[src/rtl/buf_id_pool_if.sv]
// Handshake/bus bundle between data_ctrl, the scheduler and buf_id_pool.
// The slave modport is the pool side. The master modport is the requester side.
// Address width is derived from the ID width and the slot shift.
interface buf_id_pool_if #(
   parameter int ID_WIDTH   = 4,
   parameter int SLOT_SHIFT = 7
);
   localparam int ADDR_WIDTH = ID_WIDTH + SLOT_SHIFT;

   logic                  init_done;
   logic                  alloc_req;
   logic                  alloc_grant;
   logic [ID_WIDTH-1:0]   alloc_id;
   logic [ADDR_WIDTH-1:0] alloc_waddr;
   logic                  rd_req;
   logic [ID_WIDTH-1:0]   rd_id;
   logic [ADDR_WIDTH-1:0] rd_raddr;
   logic                  rd_raddr_wr;
   logic                  rel_wr;
   logic [ID_WIDTH-1:0]   rel_id;
   logic [ID_WIDTH:0]     free_count;
   logic                  pool_empty;
   logic                  err_dfree;

   modport slave (
      input  alloc_req, rd_req, rd_id, rel_wr, rel_id,
      output init_done, alloc_grant, alloc_id, alloc_waddr, rd_raddr, rd_raddr_wr,
             free_count, pool_empty, err_dfree
   );

   modport master (
      output alloc_req, rd_req, rd_id, rel_wr, rel_id,
      input  init_done, alloc_grant, alloc_id, alloc_waddr, rd_raddr, rd_raddr_wr,
             free_count, pool_empty, err_dfree
   );
endinterface

[src/rtl/buf_id_pool.sv]
// Free-buffer-ID pool: a circular free list hands out IDs and base addresses, maps read IDs to addresses, and takes IDs back.
// Latency: a grant, a read address or an error pulse appears one cycle after the request. After reset, INIT takes 2**ID_WIDTH cycles.
// Backpressure: alloc_req is a level signal that is granted every cycle while the pool is non-empty. Releases into a full pool are rejected with err_dfree.
// Optional ID_POOL_DFREE_CHK_EN: an allocated-ID bitmap also rejects double or unknown frees.
module buf_id_pool #(
   parameter int ID_WIDTH   = 4,
   parameter int SLOT_SHIFT = 7
) (
   input  logic           clk,
   input  logic           rst_n,
   buf_id_pool_if.slave   bus
);
   localparam int ADDR_WIDTH = ID_WIDTH + SLOT_SHIFT;
   localparam int N          = 1 << ID_WIDTH;
   localparam logic [ID_WIDTH:0] FULL_CNT = (ID_WIDTH+1)'(N);

   typedef enum logic {ST_INIT, ST_RUN} state_t;

   state_t                r_state;
   state_t                w_state_nxt;
   logic                  w_run;
   logic                  w_init_wr;

   logic [ID_WIDTH-1:0]   r_list [N];
   logic [ID_WIDTH-1:0]   r_rd_ptr;
   logic [ID_WIDTH-1:0]   r_wr_ptr;
   logic [ID_WIDTH:0]     r_free_count;

   logic                  r_alloc_grant;
   logic [ID_WIDTH-1:0]   r_alloc_id;
   logic                  r_rd_raddr_wr;
   logic [ID_WIDTH-1:0]   r_rd_id;
   logic                  r_err_dfree;

   logic                  w_grant;
   logic                  w_rel_known;
   logic                  w_rel_ok;
   logic                  w_rel_err;
   logic                  w_push;
   logic [ID_WIDTH-1:0]   w_push_id;
   logic [ADDR_WIDTH-1:0] w_alloc_waddr;
   logic [ADDR_WIDTH-1:0] w_rd_raddr;

   // FSM state register: reset always restarts the INIT fill.
   always_ff @(posedge clk or negedge rst_n) begin
      if (!rst_n) r_state <= ST_INIT;
      else        r_state <= w_state_nxt;
   end

   // Next state: leave INIT on the cycle that writes the last ID. RUN is left only by reset.
   always_comb begin
      w_state_nxt = r_state;
      if (r_state == ST_INIT && r_free_count == FULL_CNT - 1'b1)
         w_state_nxt = ST_RUN;
   end

   // FSM outputs: INIT writes one ID per cycle, RUN serves requests.
   always_comb begin
      w_run     = 1'b0;
      w_init_wr = 1'b0;
      case (r_state)
         ST_INIT: w_init_wr = 1'b1;
         ST_RUN:  w_run     = 1'b1;
         default: ;
      endcase
   end

`ifdef ID_POOL_DFREE_CHK_EN
   logic [N-1:0] r_alloc_map;

   // Allocated bitmap: set on grant, cleared on accepted release. The release sees the pre-grant map.
   always_ff @(posedge clk or negedge rst_n) begin
      if (!rst_n) begin
         r_alloc_map <= '0;
      end else begin
         if (w_rel_ok) r_alloc_map[bus.rel_id] <= 1'b0;
         if (w_grant)  r_alloc_map[r_list[r_rd_ptr]] <= 1'b1;
      end
   end

   assign w_rel_known = r_alloc_map[bus.rel_id];
`else
   assign w_rel_known = 1'b1;
`endif

   // The grant decision uses the current count, so a release into an empty pool grants on the next cycle.
   assign w_grant   = w_run & bus.alloc_req & (r_free_count != '0);
   assign w_rel_ok  = w_run & bus.rel_wr & (r_free_count != FULL_CNT) & w_rel_known;
   assign w_rel_err = w_run & bus.rel_wr & ~w_rel_ok;
   assign w_push    = w_init_wr | w_rel_ok;
   assign w_push_id = w_init_wr ? r_wr_ptr : bus.rel_id;

   // Free list storage: INIT writes the ID equal to the pointer, RUN pushes released IDs at the tail.
   always_ff @(posedge clk or negedge rst_n) begin
      if (!rst_n) begin
         for (int i = 0; i < N; i++) r_list[i] <= '0;
      end else if (w_push) begin
         r_list[r_wr_ptr] <= w_push_id;
      end
   end

   // Pointers wrap modulo N. The count moves by push minus pop.
   always_ff @(posedge clk or negedge rst_n) begin
      if (!rst_n) begin
         r_rd_ptr     <= '0;
         r_wr_ptr     <= '0;
         r_free_count <= '0;
      end else begin
         if (w_push)  r_wr_ptr <= r_wr_ptr + ID_WIDTH'(1);
         if (w_grant) r_rd_ptr <= r_rd_ptr + ID_WIDTH'(1);
         r_free_count <= r_free_count + (ID_WIDTH+1)'(w_push) - (ID_WIDTH+1)'(w_grant);
      end
   end

   // Registered responses: one-cycle pulses. The ID and read ID hold between pulses.
   always_ff @(posedge clk or negedge rst_n) begin
      if (!rst_n) begin
         r_alloc_grant <= 1'b0;
         r_alloc_id    <= '0;
         r_rd_raddr_wr <= 1'b0;
         r_rd_id       <= '0;
         r_err_dfree   <= 1'b0;
      end else begin
         r_alloc_grant <= w_grant;
         if (w_grant) r_alloc_id <= r_list[r_rd_ptr];
         r_rd_raddr_wr <= w_run & bus.rd_req;
         if (w_run & bus.rd_req) r_rd_id <= bus.rd_id;
         r_err_dfree   <= w_rel_err;
      end
   end

   assign w_alloc_waddr   = {r_alloc_id, {SLOT_SHIFT{1'b0}}};
   assign w_rd_raddr      = {r_rd_id, {SLOT_SHIFT{1'b0}}};

   assign bus.init_done   = w_run;
   assign bus.alloc_grant = r_alloc_grant;
   assign bus.alloc_id    = r_alloc_id;
   assign bus.alloc_waddr = w_alloc_waddr;
   assign bus.rd_raddr    = w_rd_raddr;
   assign bus.rd_raddr_wr = r_rd_raddr_wr;
   assign bus.free_count  = r_free_count;
   assign bus.pool_empty  = (r_free_count == '0);
   assign bus.err_dfree   = r_err_dfree;
endmodule

[src/flat_wrapper.sv]
// flat-port wrapper written by rule: the top's interface ports become plain ports
module buf_id_pool_flat 
#(
   parameter int ID_WIDTH   = 4,
   parameter int SLOT_SHIFT = 7
)
  (clk, rst_n, bus_alloc_req, bus_rd_req, bus_rd_id, bus_rel_wr, bus_rel_id, bus_init_done, bus_alloc_grant, bus_alloc_id, bus_alloc_waddr, bus_rd_raddr, bus_rd_raddr_wr, bus_free_count, bus_pool_empty, bus_err_dfree);
  buf_id_pool_if #(.ID_WIDTH(ID_WIDTH), .SLOT_SHIFT(SLOT_SHIFT)) bus_i ();
  input  logic clk;
  input  logic rst_n;
  input wire logic [$bits(bus_i.alloc_req)-1:0] bus_alloc_req;
  input wire logic [$bits(bus_i.rd_req)-1:0] bus_rd_req;
  input wire logic [$bits(bus_i.rd_id)-1:0] bus_rd_id;
  input wire logic [$bits(bus_i.rel_wr)-1:0] bus_rel_wr;
  input wire logic [$bits(bus_i.rel_id)-1:0] bus_rel_id;
  output wire logic [$bits(bus_i.init_done)-1:0] bus_init_done;
  output wire logic [$bits(bus_i.alloc_grant)-1:0] bus_alloc_grant;
  output wire logic [$bits(bus_i.alloc_id)-1:0] bus_alloc_id;
  output wire logic [$bits(bus_i.alloc_waddr)-1:0] bus_alloc_waddr;
  output wire logic [$bits(bus_i.rd_raddr)-1:0] bus_rd_raddr;
  output wire logic [$bits(bus_i.rd_raddr_wr)-1:0] bus_rd_raddr_wr;
  output wire logic [$bits(bus_i.free_count)-1:0] bus_free_count;
  output wire logic [$bits(bus_i.pool_empty)-1:0] bus_pool_empty;
  output wire logic [$bits(bus_i.err_dfree)-1:0] bus_err_dfree;
  assign bus_i.alloc_req = bus_alloc_req;
  assign bus_i.rd_req = bus_rd_req;
  assign bus_i.rd_id = bus_rd_id;
  assign bus_i.rel_wr = bus_rel_wr;
  assign bus_i.rel_id = bus_rel_id;
  assign bus_init_done = bus_i.init_done;
  assign bus_alloc_grant = bus_i.alloc_grant;
  assign bus_alloc_id = bus_i.alloc_id;
  assign bus_alloc_waddr = bus_i.alloc_waddr;
  assign bus_rd_raddr = bus_i.rd_raddr;
  assign bus_rd_raddr_wr = bus_i.rd_raddr_wr;
  assign bus_free_count = bus_i.free_count;
  assign bus_pool_empty = bus_i.pool_empty;
  assign bus_err_dfree = bus_i.err_dfree;
  buf_id_pool #(.ID_WIDTH(ID_WIDTH), .SLOT_SHIFT(SLOT_SHIFT)) u_core (.clk(clk), .rst_n(rst_n), .bus(bus_i));
endmodule
[config.mk]
export PLATFORM = ihp-sg13g2
export DESIGN_NAME = buf_id_pool_flat
export DESIGN_NICKNAME = d
export VERILOG_FILES = /design/src/rtl/buf_id_pool_if.sv /design/src/rtl/buf_id_pool.sv /design/src/flat_wrapper.sv
export SDC_FILE = /design/constraint.sdc
export NUM_CORES = 1
export LEC_CHECK = 0
export ABC_CLOCK_PERIOD_IN_PS = 3560
export BUFFER_PORTS_ARGS = -buffer_cell sg13g2_buf_2
export CELL_PAD_IN_SITES_DETAIL_PLACEMENT = 1
export CELL_PAD_IN_SITES_GLOBAL_PLACEMENT = 1
export CORE_MARGIN = 22
export CORE_UTILIZATION = 48
export CTS_BUF_LIST = sg13g2_buf_4 sg13g2_buf_8 sg13g2_buf_16
export CTS_CLUSTER_DIAMETER = 100
export DETAILED_ROUTE_END_ITERATION = 10
export GPL_ROUTABILITY_DRIVEN = 0
export GPL_TIMING_DRIVEN = 0
export PLACE_DENSITY_LB_ADDON = 0.1
export RECOVER_POWER = 25
export SETUP_SLACK_MARGIN = 0.4
export SYNTH_ARGS = -nofsm -noshare
export SYNTH_HDL_FRONTEND = slang
export SYNTH_SLANG_ARGS = --single-unit
[constraint.sdc]
create_clock -name clk -period 3.56 [get_ports clk]
set_clock_uncertainty 0.2 [all_clocks]
set_input_delay 0.534 -clock clk [delete_from_list [all_inputs] [get_ports clk]]
set_output_delay 0.534 -clock clk [all_outputs]
set_load 0.03 [all_outputs]
==> key figures, run 1 <==
Hold path
  • Hold crit path type: in2reg
  • Hold Path Stages: 2

STA
  • Fin worst setup slack: 1.48 ns
  • Max-fanout violation count: 1
  • Final setup vio count: 0
  • Min Tclk post-route: 2.08 ns
  • Total Neg Setup Slack: 0 ns
  • Slew @ Worst Pin: 0.432 ns
  • Slew margin rel.: 0.828
  • Final hold vios: 0
  • RSZ-0062 raised after global routing: false
  • Slew Viols, Final: 0
  • Fmax: 0.481 GHz
  • Final period util: 0.584

Worst setup path
  • Critical path arrival: 1.35 ns
  • Worst setup path class: reg2out
  • CP bufs+invs: 3
  • Worst EP required: 2.83 ns
  • CP max stage cell: or4_1
  • R2R setup slack: 1.63 ns
  • Worst path depth: 5
  • Setup crit start kind: flip-flop
  • Critical path capture point type: primary output
  • Cells along the critical path: buf_8 -> buf_1 -> or4_1 -> nor2_1 -> buf_2
  • Critical path fanouts, max: 8
  • Peak per-stage delay on the critical path: 0.27 ns
  • CP delay by family, top: buffers and inverters
  • Worst r2r path cells: 7

Clocking
  • Max H-tree Level: 4
  • Max clock buf depth: 2
  • Clock root cell: buf_4
  • Post-CTS Resized: 0
  • Setup Buffers After CTS: 0
  • Clk sink count: 89
  • Num CTS Buffers: 17
  • Clock-pin slew on the worst setup and hold paths: 0.04 ns
  • Clock Latency Late Sink: 0.46 ns
  • CTS tree: built
  • Cts hold-fix bufs: 0

Drt
  • Iteration-0 DRC Markers: 84
  • DRC Markers: 0
  • Routed WL: 15.8 mm
  • Detailed-route via count: 2844
  • Post-DR vias/cell: 6.54
  • WL/cell: 36.3 µm
  • Post-route ant nets: 0
  • Drt pass-1 iters: 4

Synthesis
  • Synth top area share: 0.549
  • Top cells by area, synth: dfrbpq_1, mux2_1, mux4_1, buf_1, nor3_2
  • Sequential fraction of the synthesis area: 0.549
  • Synthesis Warnings: 1
  • Main flop type after synthesis: dfrbpq_1
  • Unique masters post-synth: 32
  • Avg Cell Area, Syn: 23.9 µm²
  • Post-synth top cells: dfrbpq_1, mux2_1, buf_1, mux4_1, nand2_1
  • Post-synthesis register bit count: 89
  • Cell area after synthesis: 7940 µm²
  • Most frequent cell after synthesis: dfrbpq_1
  • Mapped Cells: 332
  • Synth area leader: dfrbpq_1

Floorplanning
  • I/O pin count: 49
  • Die Area: 29800 µm²
  • Row Count: 33
  • Well tap count: 0
  • Core Box Area: 16000 µm²
  • Die Wd: 173 µm
  • Die height: 173 µm
  • Starting Density: 0.497

Global route
  • Vias in the first global route: 3237
  • GR Overflow Total: 0
  • Initial antenna violation count: 0
  • First-pass GRT wire length: 24.2 mm
  • GRT Overall Usage: 0.0757
  • Largest net degree at the start of global routing: 17

Cells and area
  • Filler Cell Count: 922
  • Area of the multi-input gates: 3200 µm²
  • Register area: 4360 µm²
  • N_diodes: 0
  • Share of layout cells above drive strength 1: 0.175
  • Area Growth Syn to Fin: 17.8%
  • Final #Nets: 443

Power and ir drop
  • Pleak: 444 nW
  • Seq pwr share: 0.484
  • Switch Pwr: 0.00103 W
  • Comb pwr share: 0.279
  • Net Sw Frac: 0.241
  • Power Density: 457 nW/µm²
  • Cell-internal power: 0.00324 W
  • Clk pwr share: 0.236
  • Post-layout total power: 0.00427 W
  • Worst vdd rail ir drop: 6.47 mV

Run
  • Max Cap Viol: 0

Placement
  • Post-place setup slack: 1.45 ns
  • PortBufs: 34
  • DP HPWL: 12.0 mm

Run status
  • Status: finished, violations left
  • Failing checks: fanout limit
## layer usage
layer	GRT usage	wire length (µm)
Metal5	0	0
Metal4	0	60
Metal3	0.119	6950
Metal2	0.193	8770
## layout by cell type, fill, tap and decap left out
cell type and count:
a21o_1 1, a21oi_1 5, a221oi_1 1, a22oi_1 2, and2_1 4, buf_1 61, buf_16 16, buf_2 38
buf_4 4, buf_8 1, dfrbpq_1 89, inv_1 16, inv_2 1, mux2_1 78, mux4_1 18, nand2_1 14
nand2b_1 6, nand3_1 4, nand3b_1 1, nand4_1 1, nor2_1 5, nor2b_1 2, nor3_1 7, nor3_2 12
nor4_1 2, nor4_2 4, o21ai_1 10, or2_1 4, or3_1 1, or4_1 3, tielo 14, xnor2_1 8
xor2_1 2
## area by class of cell
cell class                 count  area share
inverter                      10     0.00602
sequential                    89       0.466
timing repair buffer          66      0.0576
clock inverter                 7     0.00408
tie                           14      0.0109
multi-input combinational    195       0.342
clock buffer                  17      0.0792
buffer                        37      0.0338
## cell families after synthesis
kind of cell	after synthesis	synth area share
multiplexers	96	0.265
flip-flops	89	0.549
AND/OR/NAND/NOR	70	0.0967
buffers and inverters	47	0.0469
AO/OA/AOI/OAI	19	0.0233
XOR/XNOR	10	0.0183
other	1	0.000914
## per-stage QoR
step	instance area, µm²	hold WS (ns)	util	instances
after floorplan	8030	0.0922	-	345
after global placement	8340	0.108	0.522	379
after detailed placement	8570	0.110	0.536	411
after CTS	9350	0.0468	0.585	435
after global routing	9350	0.0359	0.585	435
final	9350	0.0668	0.585	435
## power by group through the flow
stage          Sequential [W]  Clock [W]  Combinational (W)
6_report              0.00207    0.00101            0.00119
5_1_grt               0.00210    0.00106            0.00127
4_1_cts               0.00207    0.00102            0.00120
3_5_place_dp          0.00208          0            0.00119
3_3_place_gp          0.00208          0            0.00112
2_1_floorplan         0.00207          0           0.000847
## sequential cells by signal, indices dropped and copies added, names as in the netlist
register / count
u_core.r_rd_id: 4
u_core.r_list: 64
u_core.bus.alloc_grant: 1
u_core.r_wr_ptr: 4
u_core.r_state: 1
u_core.bus.rd_raddr_wr: 1
u_core.bus.free_count: 5
u_core.bus.alloc_id: 4
u_core.bus.err_dfree: 1
u_core.r_rd_ptr: 4
## final timing paths
path,from,endpoint
worst max-delay path,u_core.bus.free_count[0],bus_pool_empty
min in group asynchronous,rst_n,u_core.r_list[42]
max in group asynchronous,rst_n,u_core.r_rd_ptr[0]
worst max register to register,u_core.bus.free_count[3],u_core.r_list[44]
worst min register to register,u_core.r_list[12],u_core.r_list[12]
worst min-delay path,bus_rd_id[1],u_core.r_rd_id[1]
Note: power is estimated with default switching activity, not from simulation.
==> run 2, diff against run 1 <==
Settings changed: ABC_CLOCK_PERIOD_IN_PS 3560 to 1900, CORE_UTILIZATION 48 to 45.
Clock period 3.56 ns to 1.9 ns, I/O delays scaled along.
==> run 2 against run 1 <==
Against the previous run:
- the run still ends with fanout limit unresolved
- utilization rose by 2.8 points
- critical path depth did not move
- cell count rose by 12%
- non-clock buffer count rose by 53
- combinational power rose by 120%
- register-to-register slack got worse by 1.4 ns
- flip-flop and latch count did not move
- global-route usage rose by 0.28 points
==> key figures, run 2 (synthesis gave the netlist of run 1 again) <==
Run status
  • Status: finished, violations left
  • Failing checks: fanout limit

Worst setup path
  • CP delay by family, top: simple AND/OR/NAND/NOR gates
  • CP bufs+invs: 3
  • Critical path arrival: 1.16 ns
  • Worst EP required: 1.41 ns
  • Reg-to-reg endpoint: u_core.r_list[15]
  • Critical path capture point type: primary output
  • Setup crit start kind: flip-flop
  • Crit path from: u_core.bus.free_count[0]
  • Worst setup path class: reg2out
  • Peak per-stage delay on the critical path: 0.19 ns
  • Reg2reg start: u_core.bus.free_count[0]
  • R2R setup slack: 0.27 ns
  • Cells along the critical path: buf_8 -> buf_16 -> or4_1 -> nor2_2 -> buf_8
  • CP dominant cell by count: buf_8
  • Critical path fanouts, max: 4
  • Worst r2r path cells: 11
  • CP max stage cell: dfrbpq_2

Clocking
  • CTS tree: built
  • Clock-pin slew on the worst setup and hold paths: 0.04 ns
  • Max H-tree Level: 4
  • Clock root cell: buf_4
  • Max clock buf depth: 2
  • Clk sink count: 89
  • Num CTS Buffers: 17
  • Clock Latency Late Sink: 0.46 ns

Floorplanning
  • Die Area: 31300 µm²
  • Starting Density: 0.466
  • Row Count: 34
  • Well tap count: 0
  • Die Wd: 177 µm
  • I/O pin count: 49
  • Core Box Area: 17000 µm²
  • Die height: 177 µm

STA
  • Min Tclk post-route: 1.64 ns
  • Slew @ Worst Pin: 0.330 ns
  • Final period util: 0.863
  • Final hold vios: 0
  • RSZ-0062 raised after global routing: true
  • Fin Hold WS: 0.0540 ns
  • Max-fanout violation count: 1
  • Slew Viols, Final: 0
  • Fmax: 0.610 GHz
  • Slew margin rel.: 0.868
  • Final setup vio count: 0

Placement
  • DP HPWL: 12.3 mm
  • PortBufs: 34

Power and ir drop
  • Worst vdd rail ir drop: 8.26 mV
  • Clk pwr share: 0.226
  • Pleak: 466 nW
  • Comb pwr share: 0.312
  • Cell-internal power: 0.00636 W
  • Switch Pwr: 0.00205 W
  • Power Density: 805 nW/µm²
  • Net Sw Frac: 0.243
  • Seq pwr share: 0.462
  • Post-layout total power: 0.00841 W

Global route
  • Initial antenna violation count: 0
  • Largest net degree at the start of global routing: 17
  • First-pass GRT wire length: 26.2 mm
  • GR Overflow Total: 0
  • GRT Overall Usage: 0.0785
  • Vias in the first global route: 3352

Cells and area
  • Area Growth Syn to Fin: 31.5%
  • Share of layout cells above drive strength 1: 0.264
  • Commonest non-fill, non-tap cell in the layout: dfrbpq_1
  • Largest Register: u_core.r_list
  • N_diodes: 0
  • Largest register FFs: 64
  • Final #Nets: 496
  • Most frequent cells in the layout: dfrbpq_1, mux2_1, buf_1

Drt
  • DRC Markers: 0
  • Iteration-0 DRC Markers: 141
  • Metal4 routed WL: 180 µm
  • WL/cell: 36.7 µm
  • WL Metal3: 7.51 mm
  • Routed WL: 17.9 mm
  • Post-route ant nets: 0
  • Post-DR vias/cell: 6.35
  • Routed Metal2 length: 10.2 mm
  • Drt pass-1 iters: 4
  • Detailed-route via count: 3100

Run
  • Max Cap Viol: 0

Hold path
  • Hold crit path type: in2async
[run 2: area by class of cell]
cell class / instances / area, µm²
clock inverters: 7 / 38.1
tie cells: 14 / 102
clock buffers: 17 / 740
flip-flops and latches: 89 / 4360
repair buffers: 119 / 1530
multi-input cells: 195 / 3250
plain buffers: 37 / 361
inverters: 10 / 59.9
fillers: 946 / 6590
[run 2: timing repair]
item / CTS / global route
endpoints found under the setup margin: 82 / 82
pin swaps: 23 / 10
setup buffers: 32 / 9
endpoints found under the hold margin: 11 / 0
resized for setup: 39 / 24
hold buffers: 10 / 0
[run 2: worst reg2reg max path, stage by stage (launching register included)]
cell and delay (ns):
dfrbpq_2 0.20, buf_8 0.07, buf_16 0.06, buf_2 0.07
or3_1 0.09, o21ai_1 0.10, buf_2 0.10, buf_8 0.08
buf_8 0.07, nor4_2 0.17, buf_8 0.14, mux2_1 0.15
[run 2: worst max path at each step]
stage,end,cells past startpoint
6_report,bus_pool_empty,5
5_1_grt,bus_pool_empty,4
4_1_cts,bus_pool_empty,5
3_5_place_dp,u_core.r_list[46],8
3_3_place_gp,u_core.bus.rd_raddr_wr,1
2_1_floorplan,u_core.r_list[12],6
[run 2: power groups by stage]
stage / combinational [W] / sequential (W) / clock [W]
after global placement: 0.00211 / 0.00389 / 0
after detailed placement: 0.00222 / 0.00390 / 0
final: 0.00262 / 0.00388 / 0.00190
after CTS: 0.00248 / 0.00388 / 0.00192
after floorplan: 0.00159 / 0.00389 / 0
after global routing: 0.00278 / 0.00395 / 0.00200
[run 2: layer usage]
| metal | share of wire | up-vias | global-route usage |
|---|---|---|---|
| Metal5 | 0 | - | 0 |
| Metal4 | 0.010 | 0 | 0 |
| Metal2 | 0.57 | 1507 | 0.208 |
| Metal1 | - | 1564 | - |
| Metal3 | 0.42 | 29 | 0.117 |
[run 2: metrics by stage]
step	area (µm²)	utilization	worst slack [ns]	instances	setup TNS, ns
2_1_floorplan	8030	-	0.436	345	0
3_3_place_gp	8340	0.490	0.0561	379	0
3_5_place_dp	8590	0.504	-0.0280	413	-0.0971
4_1_cts	10200	0.601	0.220	479	0
5_1_grt	10400	0.613	0.184	488	0
6_report	10400	0.613	0.260	488	0
